==> src/rtl/imm_gen_pipe.sv <==
// Registered RV immediate generator with a 2-entry elastic (main + skid) buffer,
// sideband tag, flush and a saturating illegal-instruction counter.
module imm_gen_pipe #(
  parameter int unsigned XLEN     = 64,
  parameter int unsigned PRESHIFT = 1,
  parameter int unsigned TAG_W    = 8
) (
  input  logic             i_clk,
  input  logic             i_rst_n,
  input  logic             i_valid,
  output logic             o_ready,
  input  logic [31:0]      i_instr,
  input  logic [TAG_W-1:0] i_tag,
  input  logic             i_flush,
  output logic             o_valid,
  input  logic             i_ready,
  output logic [XLEN-1:0]  o_imm,
  output logic [2:0]       o_fmt,
  output logic             o_illegal,
  output logic [TAG_W-1:0] o_tag,
  output logic [15:0]      o_illegal_cnt
);

  localparam logic [2:0] FmtI     = 3'd0;
  localparam logic [2:0] FmtShamt = 3'd1;
  localparam logic [2:0] FmtS     = 3'd2;
  localparam logic [2:0] FmtB     = 3'd3;
  localparam logic [2:0] FmtU     = 3'd4;
  localparam logic [2:0] FmtJ     = 3'd5;
  localparam logic [2:0] FmtNone  = 3'd6;

  localparam logic [6:0] OpLoad   = 7'b0000011;
  localparam logic [6:0] OpFence  = 7'b0001111;
  localparam logic [6:0] OpImm    = 7'b0010011;
  localparam logic [6:0] OpAuipc  = 7'b0010111;
  localparam logic [6:0] OpImm32  = 7'b0011011;
  localparam logic [6:0] OpStore  = 7'b0100011;
  localparam logic [6:0] OpReg    = 7'b0110011;
  localparam logic [6:0] OpLui    = 7'b0110111;
  localparam logic [6:0] OpReg32  = 7'b0111011;
  localparam logic [6:0] OpBranch = 7'b1100011;
  localparam logic [6:0] OpJalr   = 7'b1100111;
  localparam logic [6:0] OpJal    = 7'b1101111;
  localparam logic [6:0] OpSystem = 7'b1110011;

  typedef struct packed {
    logic [XLEN-1:0]  imm;
    logic [2:0]       fmt;
    logic             ill;
    logic [TAG_W-1:0] tag;
  } entry_t;

  logic [6:0]  opcode;
  logic [2:0]  funct3;
  logic [63:0] imm64;
  logic [63:0] b_off;
  logic [63:0] j_off;
  entry_t      dec;

  entry_t      main_q, main_d, skid_q, skid_d;
  logic        main_valid_q, main_valid_d;
  logic        skid_valid_q, skid_valid_d;
  logic        ready_q, ready_d;
  logic [15:0] cnt_q, cnt_d;
  logic        in_acc, out_xfer;

  assign opcode = i_instr[6:0];
  assign funct3 = i_instr[14:12];

  // Offsets always built as 64-bit sign-extended values; sliced to XLEN at the end.
  assign b_off = {{51{i_instr[31]}}, i_instr[31], i_instr[7], i_instr[30:25],
                  i_instr[11:8], 1'b0};
  assign j_off = {{43{i_instr[31]}}, i_instr[31], i_instr[19:12], i_instr[20],
                  i_instr[30:21], 1'b0};

  // Combinational decode of the incoming instruction word.
  always_comb begin
    imm64   = '0;
    dec.fmt = FmtNone;
    dec.ill = 1'b0;
    dec.tag = i_tag;
    case (opcode)
      OpImm, OpImm32: begin
        if (funct3 == 3'b001 || funct3 == 3'b101) begin
          dec.fmt = FmtShamt;
          // RV64 shift-immediates take a 6-bit shamt; W-ops and RV32 take 5 bits.
          if (XLEN == 64 && opcode == OpImm) imm64 = {58'b0, i_instr[25:20]};
          else                               imm64 = {59'b0, i_instr[24:20]};
        end else begin
          dec.fmt = FmtI;
          imm64   = {{52{i_instr[31]}}, i_instr[31:20]};
        end
      end
      OpLoad, OpJalr, OpFence: begin
        dec.fmt = FmtI;
        imm64   = {{52{i_instr[31]}}, i_instr[31:20]};
      end
      OpStore: begin
        dec.fmt = FmtS;
        imm64   = {{52{i_instr[31]}}, i_instr[31:25], i_instr[11:7]};
      end
      OpBranch: begin
        dec.fmt = FmtB;
        imm64   = (PRESHIFT != 0) ? b_off : {b_off[63], b_off[63:1]};
      end
      OpJal: begin
        dec.fmt = FmtJ;
        imm64   = (PRESHIFT != 0) ? j_off : {j_off[63], j_off[63:1]};
      end
      OpLui, OpAuipc: begin
        dec.fmt = FmtU;
        imm64   = {{32{i_instr[31]}}, i_instr[31:12], 12'b0};
      end
      OpReg, OpReg32, OpSystem: begin
        dec.fmt = FmtNone;
      end
      default: begin
        dec.fmt = FmtNone;
        dec.ill = 1'b1;
      end
    endcase
    dec.imm = imm64[XLEN-1:0];
  end

  // o_ready mirrors "skid empty", so an accepted input always has a free slot.
  assign in_acc   = i_valid & ready_q & ~i_flush;
  assign out_xfer = main_valid_q & i_ready;

  // Buffer steering, ready and counter next-state.
  always_comb begin
    main_d       = main_q;
    main_valid_d = main_valid_q;
    skid_d       = skid_q;
    skid_valid_d = skid_valid_q;
    cnt_d        = cnt_q;
    if (i_flush) begin
      main_valid_d = 1'b0;
      skid_valid_d = 1'b0;
    end else if (!main_valid_q || out_xfer) begin
      if (skid_valid_q) begin
        main_d       = skid_q;
        main_valid_d = 1'b1;
        skid_valid_d = 1'b0;
      end else begin
        main_valid_d = in_acc;
        if (in_acc) main_d = dec;
      end
    end else if (in_acc) begin
      skid_d       = dec;
      skid_valid_d = 1'b1;
    end
    ready_d = ~skid_valid_d;
    if (in_acc && dec.ill && cnt_q != 16'hFFFF) cnt_d = cnt_q + 16'd1;
  end

  // State registers with asynchronous active-low reset.
  always_ff @(posedge i_clk or negedge i_rst_n) begin
    if (!i_rst_n) begin
      main_q       <= '0;
      skid_q       <= '0;
      main_valid_q <= 1'b0;
      skid_valid_q <= 1'b0;
      ready_q      <= 1'b1;
      cnt_q        <= '0;
    end else begin
      main_q       <= main_d;
      skid_q       <= skid_d;
      main_valid_q <= main_valid_d;
      skid_valid_q <= skid_valid_d;
      ready_q      <= ready_d;
      cnt_q        <= cnt_d;
    end
  end

  assign o_ready       = ready_q;
  assign o_valid       = main_valid_q;
  assign o_imm         = main_q.imm;
  assign o_fmt         = main_q.fmt;
  assign o_illegal     = main_q.ill;
  assign o_tag         = main_q.tag;
  assign o_illegal_cnt = cnt_q;

endmodule

==> config.mk <==
export PLATFORM = ihp-sg13g2
export DESIGN_NAME = imm_gen_pipe
export DESIGN_NICKNAME = d
export VERILOG_FILES = /design/src/rtl/imm_gen_pipe.sv
export SDC_FILE = /design/constraint.sdc
export NUM_CORES = 1
export LEC_CHECK = 0
export BUFFER_PORTS_ARGS = -buffer_cell sg13g2_buf_2
export CAP_MARGIN = 30
export CORE_UTILIZATION = 60
export CTS_CLUSTER_DIAMETER = 100
export DETAILED_ROUTE_END_ITERATION = 10
export HOLD_SLACK_MARGIN = 0.12
export PLACE_DENSITY = 0.95
export SLEW_MARGIN = 25
export SYNTH_ARGS = -nofsm -noshare
export SYNTH_HDL_FRONTEND = slang
export SYNTH_SLANG_ARGS = --single-unit
==> constraint.sdc <==
create_clock -name i_clk -period 3.52 [get_ports i_clk]
set_clock_uncertainty 0.1 [all_clocks]
set_input_delay 0.704 -clock i_clk [delete_from_list [all_inputs] [get_ports i_clk]]
set_output_delay 0.704 -clock i_clk [all_outputs]
set_load 0.02 [all_outputs]
Yosys cells after proc, flatten, opt, wreduce, memory -nomap -nowiden
Index checks and enable logic that the tools add are counted.
W data, S select, Z words.
- $add $sub $neg: 1
- $mul: 0
- divide/modulo/power cells: 0
- $lt $le $gt $ge: 0
- equality and inequality tests: 16
- shift operators: 0
- mux-type cells: 14
- bitwise operators: 6
- reduce and logical (&&, ||, !) cells: 13
- operators with widths (operator ; count):
    $pmux W64 S6 ; 1
    $mux W76 ; 2
    $mux W64 ; 1
    $eq A7 B6 Y1 const B ; 4
    $eq A7 B7 Y1 const B ; 4
    $eq A7 B5 Y1 const B ; 3
    $pmux W3 S6 ; 1
    $add A16 B1 Y16 const B ; 1
    $ne A16 B16 Y1 const B ; 1
    $reduce_or A13 Y1 ; 1
    $mux W1 ; 8
    $eq A7 B2 Y1 const B ; 1
    $eq A7 B4 Y1 const B ; 1
    $mux W6 ; 1
    $reduce_and A3 Y1 ; 2
    $reduce_bool A2 Y1 ; 2
    $reduce_or A2 Y1 ; 2
    $and A1 B1 Y1 ; 3
    $eq A3 B1 Y1 const B ; 1
    $eq A3 B3 Y1 const B ; 1
    $not A1 Y1 ; 3
    $reduce_or A3 Y1 ; 1
    $logic_and A1 B1 Y1 ; 2
    $logic_or A1 B1 Y1 ; 2
    $logic_not A1 Y1 ; 1
- flip-flop bits (word level): 171
- bits in latches: 0
- memory bits (writable): 0
- ROM bits: 0
- word-level logic and storage cells: 62
- memories kept: 0

Longest topological paths before layout
Gate-level depths: netlist of the first run.
- depth in word-level cells: 6
- gate-level depth with buffers: 9
- depth with buffers taken out: 5

Worst setup path after synthesis of the first run
OpenSTA, ideal clock, no wires.
- path type: input -> register
- start point: input port i_instr[4]
- end point: register cnt_q[7], in the netlist o_illegal_cnt[7]
- library setup time: 0.126 ns
- arrival time: 1.482 ns
- data required time: 3.294 ns
- setup slack: 1.813 ns
- cell stages on the path: 7
- buffers on the path: 2
- path through: buf_8 nand2b_2 a221oi_1 o21ai_1 buf_4 a221oi_1 xor2_1
- cells in the longest elaborated chain, start to end: 5
- ends and longest elaborated chain (element ; line ; source):
    start, declared ; 12 ; input logic [31:0] i_instr,
    $eq A7 B5 Y1 (tied with other cells) ; 82 ; case (opcode)
    $reduce_or A13 Y1 (no line) * ; - ;
    $mux W1 * ; 82 ;
    $logic_and A1 B1 Y1 * (2 in a row) ; 153 ; if (in_acc && dec.ill && cnt_q != 16'hFFFF) cnt_d = cnt_q + 16'd1;
    end signal, assigned ; 171 ; cnt_q <= cnt_d;
    end, declared ; 64 ; logic [15:0] cnt_q, cnt_d;
Mark *: on every way between the ends. The rest lies on a longest branch, timed or not.
A chain may end at the register's enable or synchronous reset.

Final worst setup path of the first run
- start point: input port i_instr[2]
- end point: register main_q, in the netlist o_imm[27]
- cells in the longest elaborated chain, start to end: 5
- ends and longest elaborated chain (element ; line ; source):
    $eq A7 B2 Y1 (tied with other cells) ; 82 ;
    $reduce_or A3 Y1 or $reduce_or A2 Y1 (tied branches) ; - ;
    $pmux W64 S6 * ; 82 ;
    $mux W76 * ; 146 ; if (in_acc) main_d = dec;
    $mux W76 * ; 140 ; if (skid_valid_q) begin
    end signal, assigned ; 166 ; main_q <= main_d;
    end, declared ; 60 ; entry_t main_q, main_d, skid_q, skid_d;
Mark *: on every way between the ends. The rest lies on a longest branch, timed or not. The select of a mux whose other input is x is not followed.

==> results.cfg, run 1 <==
[detailed_routing]
wire_per_inst_um = 28.7
metal4WireLength_um = 1470
top_layer = Metal4
metal2_length_um = 11800
antenna_left = 0
drc = 0
dr.pass1.iters = 5
drtIter0Drc = 421
viasPerCell = 6.72
dr_wl_metal3_um = 10200
vias = 5478
drt-total-wl_um = 23400

[pwr]
p_leak_nw = 405
p_comb_share_pct = 15.5
internal_power_w = 0.00241
pwr_density_cell_nw_per_um2 = 256
seqPwrFrac_pct = 63.8
power_switching_w = 0.000661
clockPowerShare_pct = 20.6
p_sw_share_pct = 21.5
peakVddDrop_uv = 3480

[clocking]
clk_pin_slew_ns = 0.04
cts_setup_buffers = 0
cts.sinks = 107
cts.path.max_buffers = 2
ctsResizeCount = 0
cts_max_level = 4
insertion_delay_ns = 0.34
cts_root_buf = buf_4
cts_tree = done
cts_buffers = 17
hold_buffers = 0

[sta]
tightest_slew_ns = 0.486
fmax_mhz = 483
maxSlewHeadroom_pct = 80.6
finalSetupTns_ns = 0
rsz0062_at_grt = false
hold_violations = 0
layout_min_cycle_time_ns = 2.07
drv_slew = 0
finalHoldWorstSlack_ns = 0.187
drv_fanout = 1
period_share_pct = 58.8
setup_viol = 0

[worst_hold_path]
holdPathStages = 2
worstHoldStart = skid_q[19]
hold_class = reg -> reg
holdPathEnd = skid_q[19]

[synth]
syn_nets = 713
ys.flop_type = dfrbpq_1
ys_seq_area_share_pct = 49.0
ys_seq_elements = 107
avgSynthCellArea_um2 = 16.0
yosys-top-cells-area = dfrbpq_1 49%, o21ai_1 6.1%, a22oi_1 4.8%
ys.warnings.count = 1
synth_top_area_cell = dfrbpq_1
yosys-top-cells-count = 107 x dfrbpq_1, 72 x o21ai_1, 68 x nand2_1
syn_inst = 668
synth.top_cell.area_share_pct = 49.0
syn_area_um2 = 10700
synth.most_common_cell = dfrbpq_1
synth_cell_types = 35

[job]
drv_cap = 0

[setup_path]
cp-end-kind = flip-flop
cp_cell_sequence = buf_2 > buf_1 > and3_1 > o21ai_1 > nand2_1 > o21ai_1 > buf_1 > buf_1 > a22oi_1
cpPeakStageDelay_ns = 0.34
cp_max_fo = 8
timing.critical_path.mode_cell = buf_1
r2r-start = skid_valid_q
rr_worst_depth = 8
slowest_stage = o21ai_1
setup.worst_path.start_class = primary input
r2r_end = o_tag[0]
regToRegSetupSlack_ns = 1.66
cp.required_ns = 3.62
crit_arrival_ns = 2.17
path_class = in -> reg

[die]
n_tap_cell = 0
die_area_um2 = 28400
core_area_um2 = 17100
rows = 34
fp.dieH_um = 169
pin_count = 139
start_util_pct = 62.6
dieWidth_um = 169

[final_layout]
layout-drive-gt1-share_pct = 21.2
antenna_cells = 0
fillers = 731
layoutNonFillerInstCount = 815
area_growth_syn_to_layout_pct = 12.1
final_nets = 857
utilization_pct = 70.2

[global_route]
antenna_found_initial = 0
track_usage_pct = 11.1
grt_pass1_vias = 5249
grt_pass1_wl_um = 36400
grt_start_max_net_pins = 17
grt_remaining_overflow = 0

[placement]
dpl.hpwl_um = 18600
portBuffers = 138
place_congestion = 0.537
dp.cells = 793

[run_status]
status = complete, but fails checks
violations = max-fanout violations
==> power by group through the flow <==
stage	combinational (W)	clock, W	sequential [W]
final	0.000478	0.000635	0.00196
after global placement	0.000458	0	0.00197
after detailed placement	0.000476	0	0.00198
after global routing	0.000518	0.000683	0.00197
after CTS	0.000479	0.000640	0.00196
after floorplan	0.000248	0	0.00201
==> layer usage <==
metal	vias up	track usage, %
Metal5	-	0
Metal2	2551	29.0
Metal4	0	0.401
Metal3	269	16.4
Metal1	2658	-
==> state kept, by name, indices dropped and copies added, names as in the netlist <==
| signal | count |
|---|---|
| o_ready | 1 |
| o_illegal | 1 |
| o_fmt | 3 |
| skid_q | 44 |
| o_tag | 8 |
| o_valid | 1 |
| skid_valid_q | 1 |
| o_imm | 32 |
| o_illegal_cnt | 16 |
==> cell usage in the layout, fill, tap and decap left out, types with 16 or more instances in the layout <==
cell type	n
buf_2	138
dfrbpq_1	107
buf_1	73
o21ai_1	72
nand2_1	68
a21oi_1	48
a22oi_1	47
inv_1	38
nor2_1	29
and2_1	27
nor3_1	20
nand3_1	16
buf_8	16
==> cell type report <==
type / count / area [um^2] / share of cell area (%)
clock inverter: 5 / 27.2 / 0.227
clock buffer: 17 / 392 / 3.27
multi-input combinational: 440 / 4360 / 36.4
inverter: 35 / 194 / 1.62
sequential: 107 / 5240 / 43.7
timing repair buffer: 211 / 1780 / 14.8
==> kinds of logic after synthesis <==
family | Yosys count | share of synthesized area [%]
and+or+nand+nor | 232 | 20.0
buffers and inverters | 121 | 10.3
muxes | 12 | 2.03
xor gates and xnor gates | 14 | 1.90
AOI/OAI and AO/OA | 182 | 16.9
DFF | 107 | 49.0
==> stage by stage <==
| stage | setup WS (ns) | power, W | area (um^2) |
|---|---|---|---|
| final | 1.45 | 0.00307 | 12000 |
| after floorplan | 1.81 | 0.00226 | 10700 |
| after detailed placement | 1.16 | 0.00245 | 11600 |
| after global routing | 1.38 | 0.00318 | 12000 |
| after CTS | 1.49 | 0.00308 | 12000 |
| after global placement | 1.28 | 0.00243 | 11600 |
==> critical path: cells and delay by family <==
kind | cells | cell delay [ns]
compound gates | 3 | 0.57
buf+inv | 4 | 0.65
simple gates | 2 | 0.26
==> worst max path at each step <==
stage | to | slack, ns | start | depth (start not counted)
4_1_cts | o_imm[62] | 1.49 | o_imm[62] | 4
2_1_floorplan | o_illegal_cnt[7] | 1.81 | i_instr[4] | 7
3_5_place_dp | o_imm[27] | 1.16 | i_instr[2] | 9
3_3_place_gp | o_imm[30] | 1.28 | i_instr[2] | 9
5_1_grt | o_imm[27] | 1.38 | i_instr[2] | 9
6_report | o_imm[27] | 1.45 | i_instr[2] | 9
(Power assumes the default switching activity.)
==> run 2: changes to the inputs <==
CORE_UTILIZATION = 50   (was 60)
PLACE_DENSITY = 0.9   (was 0.95)
clock period = 1.66 ns   (was 3.52 ns; I/O delays follow)
==> results.cfg, run 2 (synthesis gave the netlist of run 1 again) <==
[final_layout]
final_common_cell = buf_2
final_cell_mix = 147 x buf_2, 107 x dfrbpq_1, 85 x buf_1
layoutNonFillerInstCount = 853
antenna_cells = 0
final_nets = 895
area_growth_syn_to_layout_pct = 19.9
finish.instance_area_um2 = 12800
regMostFlops = skid_q
layout-drive-gt1-share_pct = 22.3
fillers = 1038
largest_reg_flops = 44

[die]
n_tap_cell = 0
rows = 38
fp.dieH_um = 181
start_util_pct = 51.1
dieWidth_um = 181
core_area_um2 = 21000
die_area_um2 = 32900
pin_count = 139

[detailed_routing]
dr.pass1.iters = 4
drtIter0Drc = 390
viasPerCell = 6.40
vias = 5455
antenna_left = 0
drc = 0
drt-total-wl_um = 24600
wire_per_inst_um = 28.9

[clocking]
insertion_delay_ns = 0.30
cts_buffers = 17
cts.sinks = 107
cts.path.max_buffers = 2
cts_root_buf = buf_8
cts_max_level = 4
cts_tree = done
cts_setup_buffers = 0
clk_pin_slew_ns = 0.03

[sta]
drv_slew = 0
finalHoldWorstSlack_ns = 0.128
layout_min_cycle_time_ns = 1.59
drv_fanout = 1
tightest_slew_ns = 0.353
fmax_mhz = 627
rsz0062_at_grt = false
fin_ws_ns = 0.0661
hold_violations = 0
setup_viol = 0
maxSlewHeadroom_pct = 85.9
period_share_pct = 96.0
finalSetupTns_ns = 0

[setup_path]
cpPeakStageDelay_ns = 0.36
crit_arrival_ns = 1.67
cp_max_fo = 8
path_class = in -> reg
cp.required_ns = 1.74
r2r-start = o_illegal_cnt[2]
cp_cell_sequence = dlygate4sd3_1 > buf_2 > nor2_1 > nand2_1 > buf_1 > buf_2 > mux2_1
r2r_end = o_illegal_cnt[10]
cp.buffers_inverters = 4
timing.critical_path.mode_cell = buf_2
setup.worst_path.start_class = primary input
cp_top_family = buffers and inverters
rr_worst_depth = 6
cp-end-kind = flip-flop
regToRegSetupSlack_ns = 0.23
slowest_stage = dlygate4sd3_1

[placement]
post_dp_cell_area_um2 = 11900
place_congestion = 0.599
dpl.hpwl_um = 18800
portBuffers = 138
dp.cells = 822
place_ws_ns = 0.0678

[worst_hold_path]
worstHoldStart = i_instr[16]
holdPathEnd = skid_q[28]
hold_class = in -> reg
holdPathStages = 3

[run_status]
violations = max-fanout violations
status = complete, but fails checks

[global_route]
grt_pass1_vias = 5364
track_usage_pct = 9.89
grt_remaining_overflow = 0
grt_start_max_net_pins = 17
grtUsagemetal2_pct = 25.7
antenna_found_initial = 0
grt_pass1_wl_um = 37500
use_metal4_pct = 0.246
busiest_layer = Metal2
use_metal3_pct = 14.9

[pwr]
pwr_density_cell_nw_per_um2 = 578
p_leak_nw = 606
peakVddDrop_uv = 6660

[job]
drv_cap = 0
-- run 2: cell count changes in the layout (fill, tap and decap cells not counted), sizes merged --
cell	before	now
buf	228	257
dlygate4sd3	0	9
-- run 2: area by class of cell --
type | count | area (um^2) | share of cell area (%)
Sequential cell | 107 | 5240 | 40.8
Multi-Input combinational cell | 440 | 4360 | 34.0
Timing Repair Buffer | 249 | 2260 | 17.6
Clock buffer | 17 | 749 | 5.84
Inverter | 35 | 194 | 1.51
Clock inverter | 5 | 27.2 | 0.212
-- run 2: how the worst max path moves through the flow --
stage / start / end / slack (ns) / depth (start not counted)
global route: o_imm[62] / o_imm[46] / 0.02 / 4
finish: i_flush / skid_q[6] / 0.07 / 7
CTS: o_imm[62] / o_imm[46] / 0.06 / 4
global placement: i_instr[2] / o_illegal_cnt[7] / 0.11 / 8
floorplan: i_instr[4] / o_illegal_cnt[7] / 0.32 / 7
detailed placement: i_instr[2] / o_illegal_cnt[7] / 0.07 / 8
-- run 2: stage by stage --
stage	total power (W)	utilization, %
finish	0.00742	61.2
global route	0.00763	61.2
CTS	0.00743	61.1
detailed placement	0.00522	56.8
global placement	0.00518	56.8
floorplan	0.00479	-
-- run 2: power breakdown --
group          switching, W  internal, W
clock network      0.000746      0.00145
logic              0.000640     0.000433
registers          0.000163      0.00399
-- run 2: worst register-to-register path: stages, from the launching register on --
cell and delay [ns]:
dfrbpq_1 0.21, and4_1 0.24, and4_1 0.23, buf_1 0.18
nand2_1 0.09, a21oi_1 0.10, mux2_1 0.18
-- run 2: routing by layer --
metal   routed length (um)  share of wire, %
Metal2               12900                52
Metal3               10700                44
Metal4                1020               4.2
Metal5                   0                 0
-- run 2: timing repair --
item | in CTS | in global routing
endpoints found under the hold margin | 10 | 2
gates resized for setup | 0 | 1
hold buffers | 7 | 2
setup endpoints to repair | 0 | 8
==> run 3: changes to the inputs <==
CORE_ASPECT_RATIO = 2   (was unset)
CORE_UTILIZATION = 56   (was 50)
PLACE_DENSITY = 0.95   (was 0.9)
clock period = 1.6 ns   (was 1.66 ns; I/O delays follow)
==> results.cfg, run 3 (synthesis gave the netlist of run 1 again) <==
[setup_path]
crit_arrival_ns = 1.61
cpPeakStageDelay_ns = 0.36
r2r_end = o_illegal_cnt[0]
cp.buffers_inverters = 4
r2r-start = o_illegal_cnt[2]
cp-end-kind = flip-flop
regToRegSetupSlack_ns = 0.19
setup.worst_path.start_class = primary input
cp.required_ns = 1.66
path_class = in -> reg
cp_top_family = buffers and inverters
slowest_stage = dlygate4sd3_1
cp_cell_sequence = dlygate4sd3_1 > buf_2 > nor2_1 > nand2_1 > buf_1 > buf_1 > nor2_1 > a22oi_1
crit_cells = 8
rr_worst_depth = 6
cp_max_fo = 8

[clocking]
cts_tree = done
insertion_delay_ns = 0.30
cts_root_buf = buf_8
cts_max_level = 4
clk_pin_slew_ns = 0.03
cts_buffers = 17
cts.sinks = 107
cts.path.max_buffers = 2

[run_status]
violations = max-fanout violations
status = complete, but fails checks

[sta]
fmax_mhz = 645
setup_viol = 0
hold_violations = 0
finalHoldWorstSlack_ns = 0.127
maxSlewHeadroom_pct = 87.4
tightest_slew_ns = 0.317
drv_fanout = 1
finalSetupTns_ns = 0
rsz0062_at_grt = false
drv_slew = 0
period_share_pct = 96.9
layout_min_cycle_time_ns = 1.55

[detailed_routing]
viasPerCell = 6.60
wire_per_inst_um = 29.2
drt-total-wl_um = 25200
drtIter0Drc = 533
antenna_left = 0
dr.pass1.iters = 4
metal2_length_um = 14000
drc = 0
dr_wl_metal3_um = 9280
metal4WireLength_um = 1890
vias = 5687

[final_layout]
final_cell_mix = 161 x buf_2, 107 x dfrbpq_1, 72 x o21ai_1, 72 x buf_1, 68 x nand2_1
final_nets = 904
final_common_cell = buf_2
regMostFlops = skid_q
area_growth_syn_to_layout_pct = 21.5
largest_reg_flops = 44
antenna_cells = 0
layout-drive-gt1-share_pct = 23.5

[global_route]
grt_remaining_overflow = 0
antenna_found_initial = 0
grt_pass1_wl_um = 38600
grt_pass1_vias = 5411
grt_start_max_net_pins = 17
track_usage_pct = 11.3

[pwr]
p_leak_nw = 464
peakVddDrop_uv = 5460
pwr_density_cell_nw_per_um2 = 593

[job]
drv_cap = 0

[worst_hold_path]
worstHoldStart = i_instr[29]
holdPathStages = 3
holdPathEnd = skid_q[21]
hold_class = in -> reg

[die]
fp.dieH_um = 231
start_util_pct = 57.0
die_area_um2 = 30600
pin_count = 139
rows = 51
n_tap_cell = 0
dieWidth_um = 133
core_area_um2 = 18800

[placement]
dpl.hpwl_um = 19500
portBuffers = 138
place_congestion = 0.526
[run 3: cell count changes in the layout (fill, tap and decap cells not counted)]
cell and change:
buf_1 -13, buf_8 +1, dlygate4sd3_1 +9, buf_2 +14
buf_4 -2
[run 3: power by group]
part | internal [W] | switching, W
clock network | 0.00151 | 0.000753
registers | 0.00414 | 0.000187
logic | 0.000476 | 0.000660
[run 3: worst max path at each step]
stage / start / to
2_1_floorplan: i_instr[4] / o_illegal_cnt[7]
5_1_grt: i_flush / skid_q[33]
4_1_cts: o_imm[62] / o_imm[33]
3_5_place_dp: i_instr[2] / o_illegal_cnt[15]
3_3_place_gp: i_instr[2] / o_illegal_cnt[6]
6_report: i_flush / skid_q[39]
[run 3: area by class of cell]
class                      count  area (um^2)
timing repair buffer         258         2430
inverter                      35          194
clock buffer                  17          749
multi-input combinational    440         4360
fill                         849         5780
clock inverter                 5         27.2
sequential                   107         5240
[run 3: what timing repair did]
item,in CTS,in global routing
setup buffers,0,0
resized for setup,0,1
hold buffers,18,0
endpoints found under the setup margin,0,8
hold endpoints to repair,27,0
[run 3: metal layers]
layer / share of wire [%] / track usage, % / vias to the layer above
Metal2: 56 / 32.5 / 2645
Metal4: 7.5 / 0.878 / 3
Metal3: 37 / 14.0 / 283
Metal1: - / - / 2756
Metal5: 0.083 / 0 / -
[run 3: stage by stage]
stage,utilization (%),power (W),cell area [um^2],worst slack (ns),instances
2_1_floorplan,-,0.00497,10700,0.277,668
3_3_place_gp,63.5,0.00540,11900,0.0662,822
3_5_place_dp,63.5,0.00544,11900,-0.0163,822
4_1_cts,69.2,0.00772,13000,0.0383,862
5_1_grt,69.2,0.00795,13000,0.0132,862
6_report,69.2,0.00772,13000,0.0501,862
[run 3: worst min-delay path, cell delays in order]
cell and delay [ns]:
buf_2 0.07, nand2_1 0.04, o21ai_1 0.05
